<file path="config.mk">
export PLATFORM = asap7
export DESIGN_NAME = push_seq_6801
export DESIGN_NICKNAME = d
export VERILOG_FILES = /design/src/rtl/push_seq_6801.sv
export SDC_FILE = /design/constraint.sdc
export NUM_CORES = 1
export LEC_CHECK = 0
export BUFFER_PORTS_ARGS = -buffer_cell BUFx2_ASAP7_75t_R
export CAP_MARGIN = 40
export CORE_AREA = 2.5 2.5 14.8 15
export CORNER = BC
export CTS_CLUSTER_SIZE = 8
export DETAILED_ROUTE_END_ITERATION = 7
export DIE_AREA = 0 0 17.3 17.5
export GPL_TIMING_DRIVEN = 0
export PLACE_DENSITY = 0.81
export SYNTH_ARGS = -nofsm -noshare
export SYNTH_HDL_FRONTEND = slang
export SYNTH_SLANG_ARGS = --single-unit
</file>
<file path="constraint.sdc">
# times in ps, capacitances in fF
create_clock -name clk -period 210 [get_ports clk]
set_input_delay 21 -clock clk [delete_from_list [all_inputs] [get_ports clk]]
set_output_delay 21 -clock clk [all_outputs]
set_load 1 [all_outputs]
</file>
<file path="src/rtl/push_seq_6801.sv">
// Stack push sequencer: writes PC / X / ACCA / full interrupt frame downward from sp_in, one byte per cycle.
// Optional STACK_WRAP_FLAG_EN macro adds a sticky stack_wrap output for sp_out wrapping past 0x0000.
module push_seq_6801 (
  input  logic        clk,
  input  logic        reset,
  input  logic        hold,
  input  logic        start,
  input  logic [1:0]  mode,
  input  logic [15:0] pc,
  input  logic [15:0] xreg,
  input  logic [15:0] sp_in,
  input  logic [7:0]  acca,
  input  logic [7:0]  accb,
  input  logic [7:0]  ccr,
  output logic [15:0] addr,
  output logic [7:0]  data_out,
  output logic        we,
  output logic [15:0] sp_out,
  output logic        busy,
  output logic        done
`ifdef STACK_WRAP_FLAG_EN
  ,
  output logic        stack_wrap
`endif
);

  typedef enum logic [1:0] {IDLE, PUSH, DONE} state_t;

  state_t      state_q;
  logic [1:0]  mode_q;
  logic [15:0] pc_q, x_q, sp_q, addr_q;
  logic [7:0]  a_q, b_q, c_q, data_q;
  logic [2:0]  k_q;
  logic        busy_q, done_q;
  logic [15:0] sp_dec;
  logic        last_byte;

  // Byte k of the push sequence for a given mode; out-of-range k yields 0.
  function automatic logic [7:0] sel_byte(input logic [1:0] m, input logic [2:0] k,
                                          input logic [15:0] p, input logic [15:0] x,
                                          input logic [7:0] a, input logic [7:0] b,
                                          input logic [7:0] c);
    logic [7:0] r;
    r = 8'h00;
    case (m)
      2'd0: if (k == 3'd0) r = p[7:0]; else if (k == 3'd1) r = p[15:8];
      2'd1:
        case (k)
          3'd0:    r = p[7:0];
          3'd1:    r = p[15:8];
          3'd2:    r = x[7:0];
          3'd3:    r = x[15:8];
          3'd4:    r = a;
          3'd5:    r = b;
          3'd6:    r = c;
          default: r = 8'h00;
        endcase
      2'd2: if (k == 3'd0) r = a;
      default: if (k == 3'd0) r = x[7:0]; else if (k == 3'd1) r = x[15:8];
    endcase
    return r;
  endfunction

  function automatic logic [2:0] last_k(input logic [1:0] m);
    case (m)
      2'd1:    return 3'd6;
      2'd2:    return 3'd0;
      default: return 3'd1;
    endcase
  endfunction

  assign sp_dec    = sp_q - 16'd1;
  assign last_byte = (k_q == last_k(mode_q));

  // The strobe must drop in the same cycle hold rises, so it is gated rather than registered.
  assign we       = (state_q == PUSH) && !hold;
  assign addr     = addr_q;
  assign data_out = data_q;
  assign sp_out   = sp_q;
  assign busy     = busy_q;
  assign done     = done_q;

`ifdef STACK_WRAP_FLAG_EN
  logic wrap_q;
  assign stack_wrap = wrap_q;
`endif

  // NOTE: every register here uses <= so all updates see the pre-edge values, regardless of statement order.
  always_ff @(posedge clk) begin
    if (reset) begin
      state_q <= IDLE;
      mode_q  <= 2'd0;
      pc_q    <= 16'h0000;
      x_q     <= 16'h0000;
      sp_q    <= 16'h0000;
      addr_q  <= 16'h0000;
      a_q     <= 8'h00;
      b_q     <= 8'h00;
      c_q     <= 8'h00;
      data_q  <= 8'h00;
      k_q     <= 3'd0;
      busy_q  <= 1'b0;
      done_q  <= 1'b0;
`ifdef STACK_WRAP_FLAG_EN
      wrap_q  <= 1'b0;
`endif
    end else if (!hold) begin
      case (state_q)
        IDLE: begin
          if (start) begin
            mode_q  <= mode;
            pc_q    <= pc;
            x_q     <= xreg;
            a_q     <= acca;
            b_q     <= accb;
            c_q     <= ccr;
            sp_q    <= sp_in;
            addr_q  <= sp_in;
            data_q  <= sel_byte(mode, 3'd0, pc, xreg, acca, accb, ccr);
            k_q     <= 3'd0;
            busy_q  <= 1'b1;
            state_q <= PUSH;
`ifdef STACK_WRAP_FLAG_EN
            wrap_q  <= 1'b0;
`endif
          end
        end
        PUSH: begin
          // addr/data are preloaded with the following byte so they are valid the moment we rises.
          sp_q   <= sp_dec;
          addr_q <= sp_dec;
          k_q    <= k_q + 3'd1;
          data_q <= sel_byte(mode_q, k_q + 3'd1, pc_q, x_q, a_q, b_q, c_q);
`ifdef STACK_WRAP_FLAG_EN
          if (sp_q == 16'h0000) wrap_q <= 1'b1;
`endif
          if (last_byte) begin
            state_q <= DONE;
            done_q  <= 1'b1;
          end
        end
        default: begin
          state_q <= IDLE;
          done_q  <= 1'b0;
          busy_q  <= 1'b0;
        end
      endcase
    end
  end

endmodule

</file>
### Word-level counts from Yosys, hierarchy flattened

Index checks and enable logic that the tools add are counted.

| storage, ports and cells | value |
|---|---|
| word-level logic and storage cells | 66 |
| memories | 0 |
| RAM bits | 0 |
| ROM bits | 0 |
| register bits | 89 |
| latch bits | 0 |
| output and inout port bits | 43 |
| input port bits | 78 |

| cells by class | value |
|---|---|
| multiply operators | 0 |
| reduce and logical (&&, ||, !) cells | 13 |
| bitwise operators | 3 |
| shift-type cells | 0 |
| div/mod/pow operators | 0 |
| eq/ne operators | 14 |
| add/sub/neg operators | 2 |
| $lt $le $gt $ge | 0 |
| multiplexer cells | 22 |

Operators with widths:

| cell | number |
|---|---|
| one-hot mux 8 bit (7 select lines) | 1 |
| two-way mux 8 bit | 6 |
| one-hot mux 16 bit (2 select lines) | 1 |
| one-hot mux 8 bit (2 select lines) | 2 |
| one-hot mux 8 bit (3 select lines) | 1 |
| two-way mux 16 bit | 1 |
| subtractor 16 x 1 -> 16 bit (second input constant) | 1 |
| AND reduction 3 bit | 5 |
| one-hot mux 3 bit (2 select lines) | 2 |
| equality test 3 bit (second input constant) | 3 |
| equality test 2 x 1 -> 1 bit (second input constant) | 3 |
| equality test 3 x 2 -> 1 bit (second input constant) | 2 |
| logical NOT 2 bit | 3 |
| equality test 2 bit (second input constant) | 2 |
| two-way mux 2 bit | 2 |
| != test 2 bit (second input constant) | 2 |
| one-hot mux 1 bit (2 select lines) | 2 |
| one-hot mux 2 bit (2 select lines) | 1 |
| adder 3 x 1 -> 3 bit (second input constant) | 1 |
| equality test 3 x 1 -> 1 bit (second input constant) | 1 |
| equality test 3 bit | 1 |
| logical NOT 3 bit | 1 |
| two-way mux 3 bit | 1 |
| NOT 1 bit | 3 |
| other kinds (5) | 6 |

### Logic depth before layout (Yosys ltp)

Gate-level depths: netlist (run 1).

| depth | value |
|---|---|
| word-level depth | 6 |
| gate-level depth with buffers | 8 |
| depth with buffers taken out | 6 |

### Worst setup path before layout (run 1)

Ideal clock, no wire load.

| timing path | value |
|---|---|
| path type | register to register |
| start | register, netlist name addr[2] |
| end | register addr_q[15] (netlist: addr[15]) |
| library setup time | 14.9 ps |
| path slack | 4.6 ps |
| cell stages (with the launch flop) | 7 |
| arrival | 190.5 ps |
| path buffers | 0 |
| data required time | 195.1 ps |
| clock period less this slack | 205.4 ps |
| cell sequence | DFFHQNx1 -> AND5x2 -> AND5x2 -> AND5x2 -> AO21x1 -> AO22x2 -> AND2x4 |

RTL lines:

| element | line | source |
|---|---|---|
| end signal: assignment | 118 | `addr_q <= sp_in;` |
| end signal: assignment | 131 | `addr_q <= sp_dec;` |
| end: declaration | 31 | `logic [15:0] pc_q, x_q, sp_q, addr_q;` |

==> flow_results.org, run 1 <==
** Outcome
- The run finished with clean final reports.

** Clock tree
- The tree is rooted in a BUFx4_ASAP7_75t_R.
- TritonCTS built the clock tree.
- H-tree Lvls :: 3
- Clock Pin Slew Worst Setup and Hold Paths :: 20 ps
- Counting the buffers created by CTS gives 9.
- Counting every sink on the clock net gives 89.
- Later-pin clock latency in the skew report :: 49 ps
- The clock passes through at most 2 buffers.

** Floorplan
- Measured along the y axis, the die boundary spans 17.5 um.
- The floorplan step defined a die boundary enclosing 303 um2.
- The initial utilization of the core area, before any placement, comes to around half.
- Pin placement for this block handled ~120 I/O pins.
- The die is 17.3 um wide.
- Std cell rows :: 45
- Placeable core region :: 149 um2

** Synthesis
- The synthesized netlist devotes 33.5% of its cell area to compound gates.
- The synthesized netlist contains 34 unique library cells.
- Counting flops and latches in the post-synthesis netlist gives 89.
- Summed over all instances, the cell type with the most area after synthesis is DFFHQNx1_ASAP7_75t_R.
- A synthesized cell averages around 0.13 um2.
- Yosys warning total :: 1
- Xor-xnor portion of the synthesized cell area :: less than 1%
- Summing the areas of all and, or, nand and nor instances in the mapped netlist gives a little over a fifth of the synthesized area.
- Proportion of netlist area held by the largest area contributor :: 35.3%
- Leading post-synthesis cells by cell area :: DFFHQNx1_ASAP7_75t_R 35%, OA211x2_ASAP7_75t_R 11%, AO21x1_ASAP7_75t_R 7.4%, NAND2x1_ASAP7_75t_R 6.2%, BUFx2_ASAP7_75t_R 5.4%
- Summing the areas of all fa, ha and maj instances in the mapped netlist gives 0% of the synthesized area.
- Post-synthesis sequential area ratio :: 35.3%
- Post-Syn Area :: 73.6 um2
- Gate count of the mapped netlist :: 587
- Main combinational cell family by area after synthesis :: compound AO/OA/AOI/OAI gates
- Net Count, Synth :: 665

** Pwr
- Worst ir drop on vdd :: approximately 4700 uV
- Summed over all cells, the static leakage comes to between 0.05 and 0.06 uW.
- Overall power consumption after layout is estimated at 1710 uW.
- Pwr/cell area :: 18400 nW/um2

** Place
- The wire-length estimate of the detail-placed layout is approximately 1700 um.
- Placed insts :: ~800
- Number of port buffers :: between 100 and 150
- The congestion estimate from routability-driven global placement came to 0.680.

** Layout
- Layout cell share with drive strength beyond 1 :: 50.7%
- Antenna fix cells :: 0
- In the layout the commonest cells are 250 x BUFx2_ASAP7_75t_R, 84 x DFFHQNx1_ASAP7_75t_R, 67 x OA211x2_ASAP7_75t_R.
- Fill cell instance count of the final layout :: about 760
- Area of the multi-input gates :: about 40 um2
- Nets :: 877
- In the final layout, flip-flops and latches occupy about 26 um2.
- Fin cells :: 894
- Most common cell after layout, fill and taps aside :: BUFx2_ASAP7_75t_R
- Area overhead of the layout relative to synthesis :: 26.1%

** Setup path
- The largest individual stage delay along the critical path comes from the cell DFFHQNx2_ASAP7_75t_R.
- STA classifies the critical path endpoint as a flip-flop.
- Crit Path Class :: reg2reg
- Cell Chain, Critical Path :: AND5x2, AND5x2, AND5x2, AO21x1, AO22x2, AND2x4
- Maximum single-stage delay on the critical path :: 50 ps
- Top cell by count, worst path :: AND5x2_ASAP7_75t_R
- For the worst setup path, the data required time is 253 ps.
- Category of the worst setup path launch point :: flip-flop
- Worst-path maximum fanout :: 7
- Worst path top cell family by delay :: simple AND/OR/NAND/NOR gates
- WP buf/inv :: 0
- Worst path arrival time :: roughly 250 ps

** Timing
- Final count of pins violating max slew :: 0
- Final hold vios :: 0
- Timing would allow up to 4840 MHz.
- Minimum period implied by the final worst setup slack :: 207 ps
- Slew at the pin closest to its max-slew limit :: roughly 54 ps
- Worst relative slew slack :: 83.1%
- Post-route clock skew :: 2.97 ps
- Setup repair after global routing could not meet its margin everywhere.
- Share of the cycle needed by the critical path after routing :: 98.4%
- Setup violations remaining at the end of the flow were counted as 0.

** Drt
- DR vias :: 6733
- Sum of routed wire length over all layers :: between 2000 and 2500 um
- DR WL/cell :: 2.43 um
- Number of DRC markers after the initial detailed-route iteration :: 211
- Final antenna-violating net count :: 0
- After detailed routing, the number of vias per cell comes to 7.53.
- For this run, design rule violations remaining after detail routing come to 0.
- TritonRoute pass-1 iters :: 4

** Global route
- First-pass GRT wire length :: 3220 um
- Vias in the first global route :: between 5000 and 6000
- Summed over all layers, the global routing overflow is 0.
- Overall track demand over capacity in global routing :: under 10%
- Entering global routing, the biggest net connects 14 pins.

** Job
- Across the run, the number of max-cap violations was 0.

** Worst hold path
- Type of the most critical hold path :: in2reg
-- flip-flops by register name (all words and copies together), names as in the netlist, 2 cells and up --
name	cells
a_q	8
state_q	2
b_q	8
data_out	8
x_q	16
pc_q	16
c_q	8
k_q	3
addr	16
mode_q	2
-- synthesized netlist by cell type (all sizes together) --
library cell / number
AOI221: 1
DFFHQN: 89
AO21: 62
OR4: 4
BUF: 64
AND3: 19
AO32: 13
NAND2: 52
AND4: 11
OAI21: 7
OA21: 18
OR2: 9
AO22: 3
OR3: 28
INV: 55
NAND3: 1
AND2: 16
AOI211: 5
AO221: 15
XNOR2: 1
NOR2: 14
AOI21: 7
OAI22: 15
OA211: 67
AND5: 7
OA22: 4
-- what timing repair did --
action,4_1_cts,5_1_grt
setup buffers,0,6
hold buffers,66,10
endpoints found under the setup margin,1,11
gates resized for setup,3,3
hold endpoints to repair,69,10
-- where the power goes --
part | leakage [uW] | internal, uW | switching, uW
registers | 0.0147 | 720 | 54.8
logic | 0.0414 | 285 | 251
clock network | 0.00131 | 183 | 216
total | 0.0574 | 1190 | 522
-- per-stage QoR --
step	TNS (ps)	hold WS (ps)	area [um2]	setup slack (ps)	utilization, %
floorplan	0	24.0	73.6	4.63	-
global placement	-4.99	36.5	84.9	-3.86	57.0
detailed placement	-9.35	37.1	84.9	-5.53	57.0
CTS	0	0.254	91.4	1.37	61.4
global route	-6.82	0.0344	92.7	-2.65	62.3
finish	0	2.03	92.7	3.41	62.3
-- worst paths after layout --
path / cells past startpoint / slack, ps / startpoint / endpoint
setup / recovery: 6 / 3 / addr[2] / addr[15]
setup reg to reg: 6 / 3 / addr[2] / addr[15]
hold / removal: 3 / 2 / ccr[2] / c_q[2]
hold reg to reg: 1 / 37 / busy / busy
-- cell type report --
cell class,instances,area share (%)
sequential,89,28.1
timing repair buffer,201,15.9
buffer,64,5.42
clock buffer,15,1.78
tap,90,2.83
clock inverter,1,0.0786
multi-input combinational,379,43.3
inverter,55,2.59
-- routing by layer --
metal,wire (um),vias to the layer above,track usage (%)
M1,-,2537,-
M2,758,3504,17.8
M3,998,596,16.1
M4,313,94,3.59
M5,102,2,2.91
M6,3,0,0
M7,0,-,0
-- worst register-to-register path, delay by kind of cell, from the launching register on --
kind | cells | stage delay (ps)
AOI/OAI and AO/OA | 2 | 29
DFF | 1 | 50
and+or+nand+nor | 4 | 123
-- cells by family after synthesis --
| logic type | Yosys count |
|---|---|
| flops | 89 |
| simple gates | 161 |
| compound gates | 217 |
| buf+inv | 119 |
| xor+xnor | 1 |
Power figures use the tool's default switching activity.
==> inputs of run 2 (changes only) <==
MAX_ROUTING_LAYER = M5   (was default)
PLACE_DENSITY = 0.78   (was 0.81)
clock period = 200 ps   (was 210 ps; I/O delays follow)
==> run 2 against run 1 <==
Compared with the run above:
- count of clock-buffer cells in the layout shrank 1
- sequential power grew 4.8%
- non-clock buffer count is 29 higher
- routed wire length is 2.5% higher
- utilization is 1.9 points higher
- total power up 7.1%
- combinational power up 9.0%
- global-route usage is 2.7 points higher
- critical path depth stayed put
- worst setup slack gained 0.41 ps
- via count is 1.9% higher
==> flow_results.org, run 2 (synthesis results as in run 1) <==
** Outcome
- Outcome :: finished clean

** Place
- Placed wire-length estimate after detailed placement :: around 1700 um
- Number of port buffers :: about 120
- Final estimated routing congestion in global placement :: 0.747
- Area after detailed placement :: 84.9 um2
- Placed insts :: between 700 and 800

** Layout
- Cells fill 64.1% of the core in the end.
- Once layout is done, the placed cells without fillers occupy approximately 96 um2.
- The library cell used most frequently in the layout, excluding fill and tap cells, is BUFx2_ASAP7_75t_R.
- Antenna fix cells :: 0
- Layout cell share with drive strength beyond 1 :: 53.2%
- After the flow finishes, the layout carries non-filler instances totaling 922.
- Nets :: 906
- Highest-count cells in the layout ignoring fill and taps :: 271 x BUFx2_ASAP7_75t_R, 84 x DFFHQNx1_ASAP7_75t_R, 67 x OA211x2_ASAP7_75t_R
- Area overhead of the layout relative to synthesis :: 29.9%

** Worst hold path
- Start point of the worst min-delay path :: xreg[6]
- The worst hold path was traced through 3 stages.
- Hold Path End :: x_q[6]
- Type of the most critical hold path :: in2reg

** Clock tree
- Later-pin clock latency in the skew report :: 49 ps
- Total clock sinks :: 89
- Counting the buffers created by CTS gives 9.
- TritonCTS clock tree :: done
- Clock tree synthesis selected as its root buffer the cell BUFx4_ASAP7_75t_R.
- The clock tree synthesis step divided the H-tree into 3 levels.
- Clock-pin slew was measured on the worst setup and hold paths at approximately 20 ps.
- Clock Tree Buf Depth :: 2

** Setup path
- Top cell by count, worst path :: AO21x1_ASAP7_75t_R
- In this run the critical register-to-register path is captured at data_out[6].
- Worst path arrival time :: 233 ps
- CP required :: roughly 240 ps
- Worst path top cell family by delay :: compound AO/OA/AOI/OAI gates
- The worst register-to-register path begins at k_q[1].
- For this run, the slowest stage of the critical path takes just under 60 ps.
- Together, buffers and inverters on the worst path number 1.
- Cell Chain, Critical Path :: BUFx4f, OR3x2, OA22x2, AO21x1, AO21x1, AOI221x1
- By startpoint and endpoint, the worst setup path is classified as reg2reg.
- Worst-case register-to-register setup slack :: approximately 3.8 ps
- Worst-path maximum fanout :: 10
- STA classifies the critical path endpoint as a flip-flop.
- Depth of the worst register-to-register path :: 6
- STA classifies the critical path startpoint as a flip-flop.
- On the critical path, the stage with the largest delay is an instance of DFFHQNx2_ASAP7_75t_R.

** Floorplan
- The floorplan step defined a die boundary enclosing between 300 and 400 um2.
- Effective utilization at floorplan :: around half
- DIE WIDTH :: 17.3 um
- Std cell rows :: 45
- The die is 17.5 um tall.
- Pin placement for this block handled 121 I/O pins.
- The core region is 149 um2.

** Global route
- The first global-routing pass estimated 3250 um of wire.
- Entering global routing, the biggest net connects 14 pins.
- Aggregate global routing overflow :: 0
- Overall track demand over capacity in global routing :: 11.0%
- The number of global-route vias before repair is 6063.

** Timing
- Post-route clock skew :: 3.29 ps
- Maximum achievable frequency :: between 5000 and 6000 MHz
- On the final layout, the worst hold slack is 1.68 ps.
- Setup violations remaining at the end of the flow were counted as 0.
- Slew at the pin closest to its max-slew limit :: 54.0 ps
- Final hold vios :: 0
- Share of the cycle needed by the critical path after routing :: 98.1%
- The worst pin sits at a relative slew slack of ~83%.
- Minimum period implied by the final worst setup slack :: 196 ps
- The number of max-slew violations in the final report was 0.

** Pwr
- Pwr/cell area :: 19200 nW/um2
- Leakage power total :: 0.0597 uW
- Total power consumption of the routed design :: roughly 1800 uW
- IR analysis of the VDD net gives a maximum drop of 5370 uV.

** Drt
- Number of DRC markers after the initial detailed-route iteration :: 210
- Vias per std cell :: 7.44
- After detailed routing, the number of remaining DRC violations is 0.
- The first detailed-routing pass ran for 4 iterations.
- DR vias :: ~6900
- Wires add up to 2230 um.
- Dividing the detail-routed wire length by the instance count gives roughly 2.4 um.
- The detail route stage leaves a number of antenna-violating nets equal to 0.

** Job
- Max Cap Violations :: 0
[run 2: worst max-delay path by stage]
stage | depth (start not counted) | slack (ps) | from | end
after global routing | 7 | -0.06 | k_q[2] | data_out[1]
after detailed placement | 6 | -10 | k_q[1] | data_out[4]
after CTS | 7 | 0.3 | k_q[1] | data_out[1]
after floorplan | 6 | 4 | addr[0] | addr[15]
after global placement | 6 | -11 | k_q[1] | data_out[3]
final | 6 | 4 | k_q[1] | data_out[6]
[run 2: where the power goes]
group          internal, uW  switching, uW
Clock                   208            228
Combinational           312            270
Sequential              756           56.4
Total                  1280            555
[run 2: routing by layer]
metal	wire length, um	vias to the layer above	track usage, %
M4	299	79	3.77
M7	0	-	-
M3	1060	558	17.1
M5	95	0	2.64
M2	778	3634	17.5
M6	0	0	-
M1	-	2593	-
[run 2: area by class of cell]
class,instances,area (um2)
well taps,90,2.62
repair buffers,231,17.0
clock buffers,14,1.69
multi-input cells,379,40.4
plain buffers,63,5.21
fillers,722,53.4
flip-flops and latches,89,26.0
clock inverters,1,0.0729
inverters,55,2.46
[run 2: metrics by stage]
step / worst slack, ps / TNS (ps)
after global placement: -10.9 / -144
after floorplan: 4.46 / 0
after CTS: 0.319 / 0
after global routing: -0.0622 / -0.0622
after detailed placement: -9.56 / -153
final: 3.82 / 0
[run 2: worst register-to-register path, delay by kind of cell (launching register included)]
family / cells / stage delay [ps]
buffers and inverters: 1 / 26
AND/OR/NAND/NOR: 1 / 36
flip-flops: 1 / 58
AO/OA/AOI/OAI: 4 / 64
[run 2: repair_timing]
action                     CTS  global route
hold buffers                81            21
setup endpoints to repair   19            20
hold endpoints to repair    70            21
gates resized for setup      7            14
setup buffers                2             8
gates cloned                 0             0
pin swaps                    0             1
==> inputs of run 3 (changes only) <==
CORE_AREA = 2 2 14.3 14.5   (was 2.5 2.5 14.8 15)
DIE_AREA = 0 0 16.3 16.5   (was 0 0 17.3 17.5)
PLACE_DENSITY = 0.83   (was 0.78)
==> run 3 against run 2 <==
Compared with the run above:
- sequential power about the same
- critical path depth unchanged
- final cell count rose by 2.5%
- combinational power up 2%
- sequential share of layout area shrank 0.53 points
==> flow_results.org, run 3 (synthesis results as in run 1) <==
** Drt
- DR vias :: 7014
- After detailed routing, the M4 layer carries 316 um of wire.
- DR WL/cell :: 2.34 um
- In this run the remaining antenna-violating nets after routing total 0.
- Amount of wire on M3 after detailed routing :: 1050 um
- Number of DRC markers after the initial detailed-route iteration :: 284
- Vias per std cell :: 7.42
- TritonRoute pass-1 iters :: 4
- DRC violation count after routing :: 0
- The routed design has 2220 um of wire.
- Wire length the detailed router placed on M2 :: roughly 730 um

** Place
- At the end of routability-driven placement, the weighted congestion stood at around 0.78.
- The wire-length estimate of the detail-placed layout is 1620 um.
- Placed insts :: slightly below 800
- Number of port buffers :: between 100 and 150
- Area after detailed placement :: around 85 um2

** Setup path
- Of all nets on the critical path, the largest fanout is 10.
- At the worst endpoint, the required time is 242 ps.
- Category of the worst setup path launch point :: flip-flop
- For flop-to-flop paths, the worst setup slack is 4 ps.
- The worst setup path is of the reg2reg kind.
- STA classifies the critical path endpoint as a flip-flop.
- Worst path arrival time :: ~240 ps

** Clock tree
- Total clock sinks :: approximately 90
- CTS Root Buffer Type :: BUFx4_ASAP7_75t_R
- TritonCTS built the clock tree.
- Cts bufs inserted :: 9
- In this run the deepest clock path goes through 2 buffers.
- H-tree Lvls :: 3
- Later-pin clock latency in the skew report :: 50 ps
- Clock Pin Slew Worst Setup and Hold Paths :: between 20 and 25 ps

** Global route
- Routing usage on M4 :: under 10%
- Overall track demand over capacity in global routing :: 12.4%
- For this run the aggregate overflow at the end of global routing stands at 0.
- The first global-routing pass estimated 3250 um of wire.
- Vias in the first global route :: around 6200
- Maximum number of pins on one net before global-route repair :: 17
- Global routing consumed, on the M3 layer, 19.0% of the routing resources.
- For this run, global-route usage on M2 was measured as 20.6%.
- The global routing stage identified its most utilized layer as M2.

** Outcome
- Outcome :: finished clean

** Layout
- Area of the multi-input gates :: between 40 and 50 um2
- Finished Cell Area :: 97.5 um2
- In the final design database the tool counted 928 nets.
- Fill cell instance count of the final layout :: 697
- Antenna fix cells :: 0
- Relative to the synthesized area, the layout overhead comes to 32.6%.
- In the layout the commonest cells are 290 x BUFx2_ASAP7_75t_R, 82 x DFFHQNx1_ASAP7_75t_R, 67 x OA211x2_ASAP7_75t_R.
- Most common cell after layout, fill and taps aside :: BUFx2_ASAP7_75t_R
- Cells with a size suffix above 1 make up 54.5% of the layout.
- At the end of the flow the core is filled with cells to 65.8%.
- The sequential cells in the finished layout cover a total of ~26 um2.
- The finished layout holds 945 standard cells, fillers aside.

** Timing
- Final hold analysis gives a worst-case slack of 2.13 ps.
- For this run, the top clock speed supported by timing is 5100 MHz.
- Setup violations remaining at the end of the flow were counted as 0.
- For the final database, setup skew stands at 3.31 ps.
- For the pin with the worst max-slew slack, the measured transition is roughly 55 ps.
- Final count of pins violating max slew :: 0
- The final number of hold-violating endpoints is 0.
- Minimum period implied by the final worst setup slack :: between 150 and 200 ps
- Worst relative slew slack :: 82.8%
- The final critical path takes up 98.1% of the cycle.

** Floorplan
- Effective utilization at floorplan :: 49.6%
- The die is 16.3 um wide.
- Std cell rows :: 45
- Placeable core region :: 148 um2
- The floorplan step set the die height to 16.5 um.
- Die outline area :: approximately 270 um2
- 121 I/O pins were placed.

** Pwr
- Leakage power total :: 0.0612 uW
- Worst ir drop on vdd :: 6160 uV
- Pwr/cell area :: 19700 nW/um2

** Job
- Max Cap Violations :: 0

** Worst hold path
- The path class of the tightest hold or removal check is in2reg.
==> run 3: final cells by class <==
type	count	share of cell area [%]
Timing Repair Buffer	253	19.1
Tap cell	90	2.69
Inverter	55	2.50
Multi-Input combinational cell	379	41.4
Sequential cell	89	26.7
Buffer	63	5.32
Clock inverter	4	0.359
Clock buffer	12	1.91
==> run 3: timing repair <==
item / in CTS / in global routing
hold endpoints to repair: 70 / 10
endpoints found under the setup margin: 24 / 24
setup buffers: 1 / 11
hold buffers: 112 / 10
resized for setup: 7 / 15
pin swaps: 0 / 1
==> run 3: final timing paths <==
path | from | end | cells past startpoint
min reg2reg | busy | busy | 1
max reg2reg | k_q[1] | data_out[4] | 6
min | pc[1] | pc_q[1] | 3
max | k_q[1] | data_out[4] | 6
==> run 3: worst max-delay path: stages, from the launching register on <==
cell,delay (ps)
DFFHQNx2_ASAP7_75t_R,57
BUFx3_ASAP7_75t_R,27
OR3x2_ASAP7_75t_R,34
OAI22x1_ASAP7_75t_R,11
AO221x1_ASAP7_75t_R,18
AO221x1_ASAP7_75t_R,19
AO32x1_ASAP7_75t_R,18
==> run 3: per-stage QoR <==
stage | worst slack (ps) | power (uW) | setup TNS [ps]
4_1_cts | 0.184 | 1890 | 0
6_report | 3.74 | 1920 | 0
3_5_place_dp | -11.1 | 1350 | -147
5_1_grt | -0.244 | 1960 | -0.244
2_1_floorplan | 4.46 | 1220 | 0
3_3_place_gp | -10.8 | 1350 | -128
==> run 3: report_power, final <==
part           switching [uW]  internal [uW]  total, uW  leakage (uW)
Sequential               57.1            755        813        0.0148
Clock                     251            260        511       0.00190
Combinational             274            320        594        0.0445
Total                     582           1340       1920        0.0612
==> run 3: routing by layer <==
layer  share of wire [%]  vias to the layer above
M2                    33                     3653
M4                    14                       94
M5                   5.3                        0
M3                    47                      629
M1                     -                     2638
M7                     0                        -
M6                     0                        0
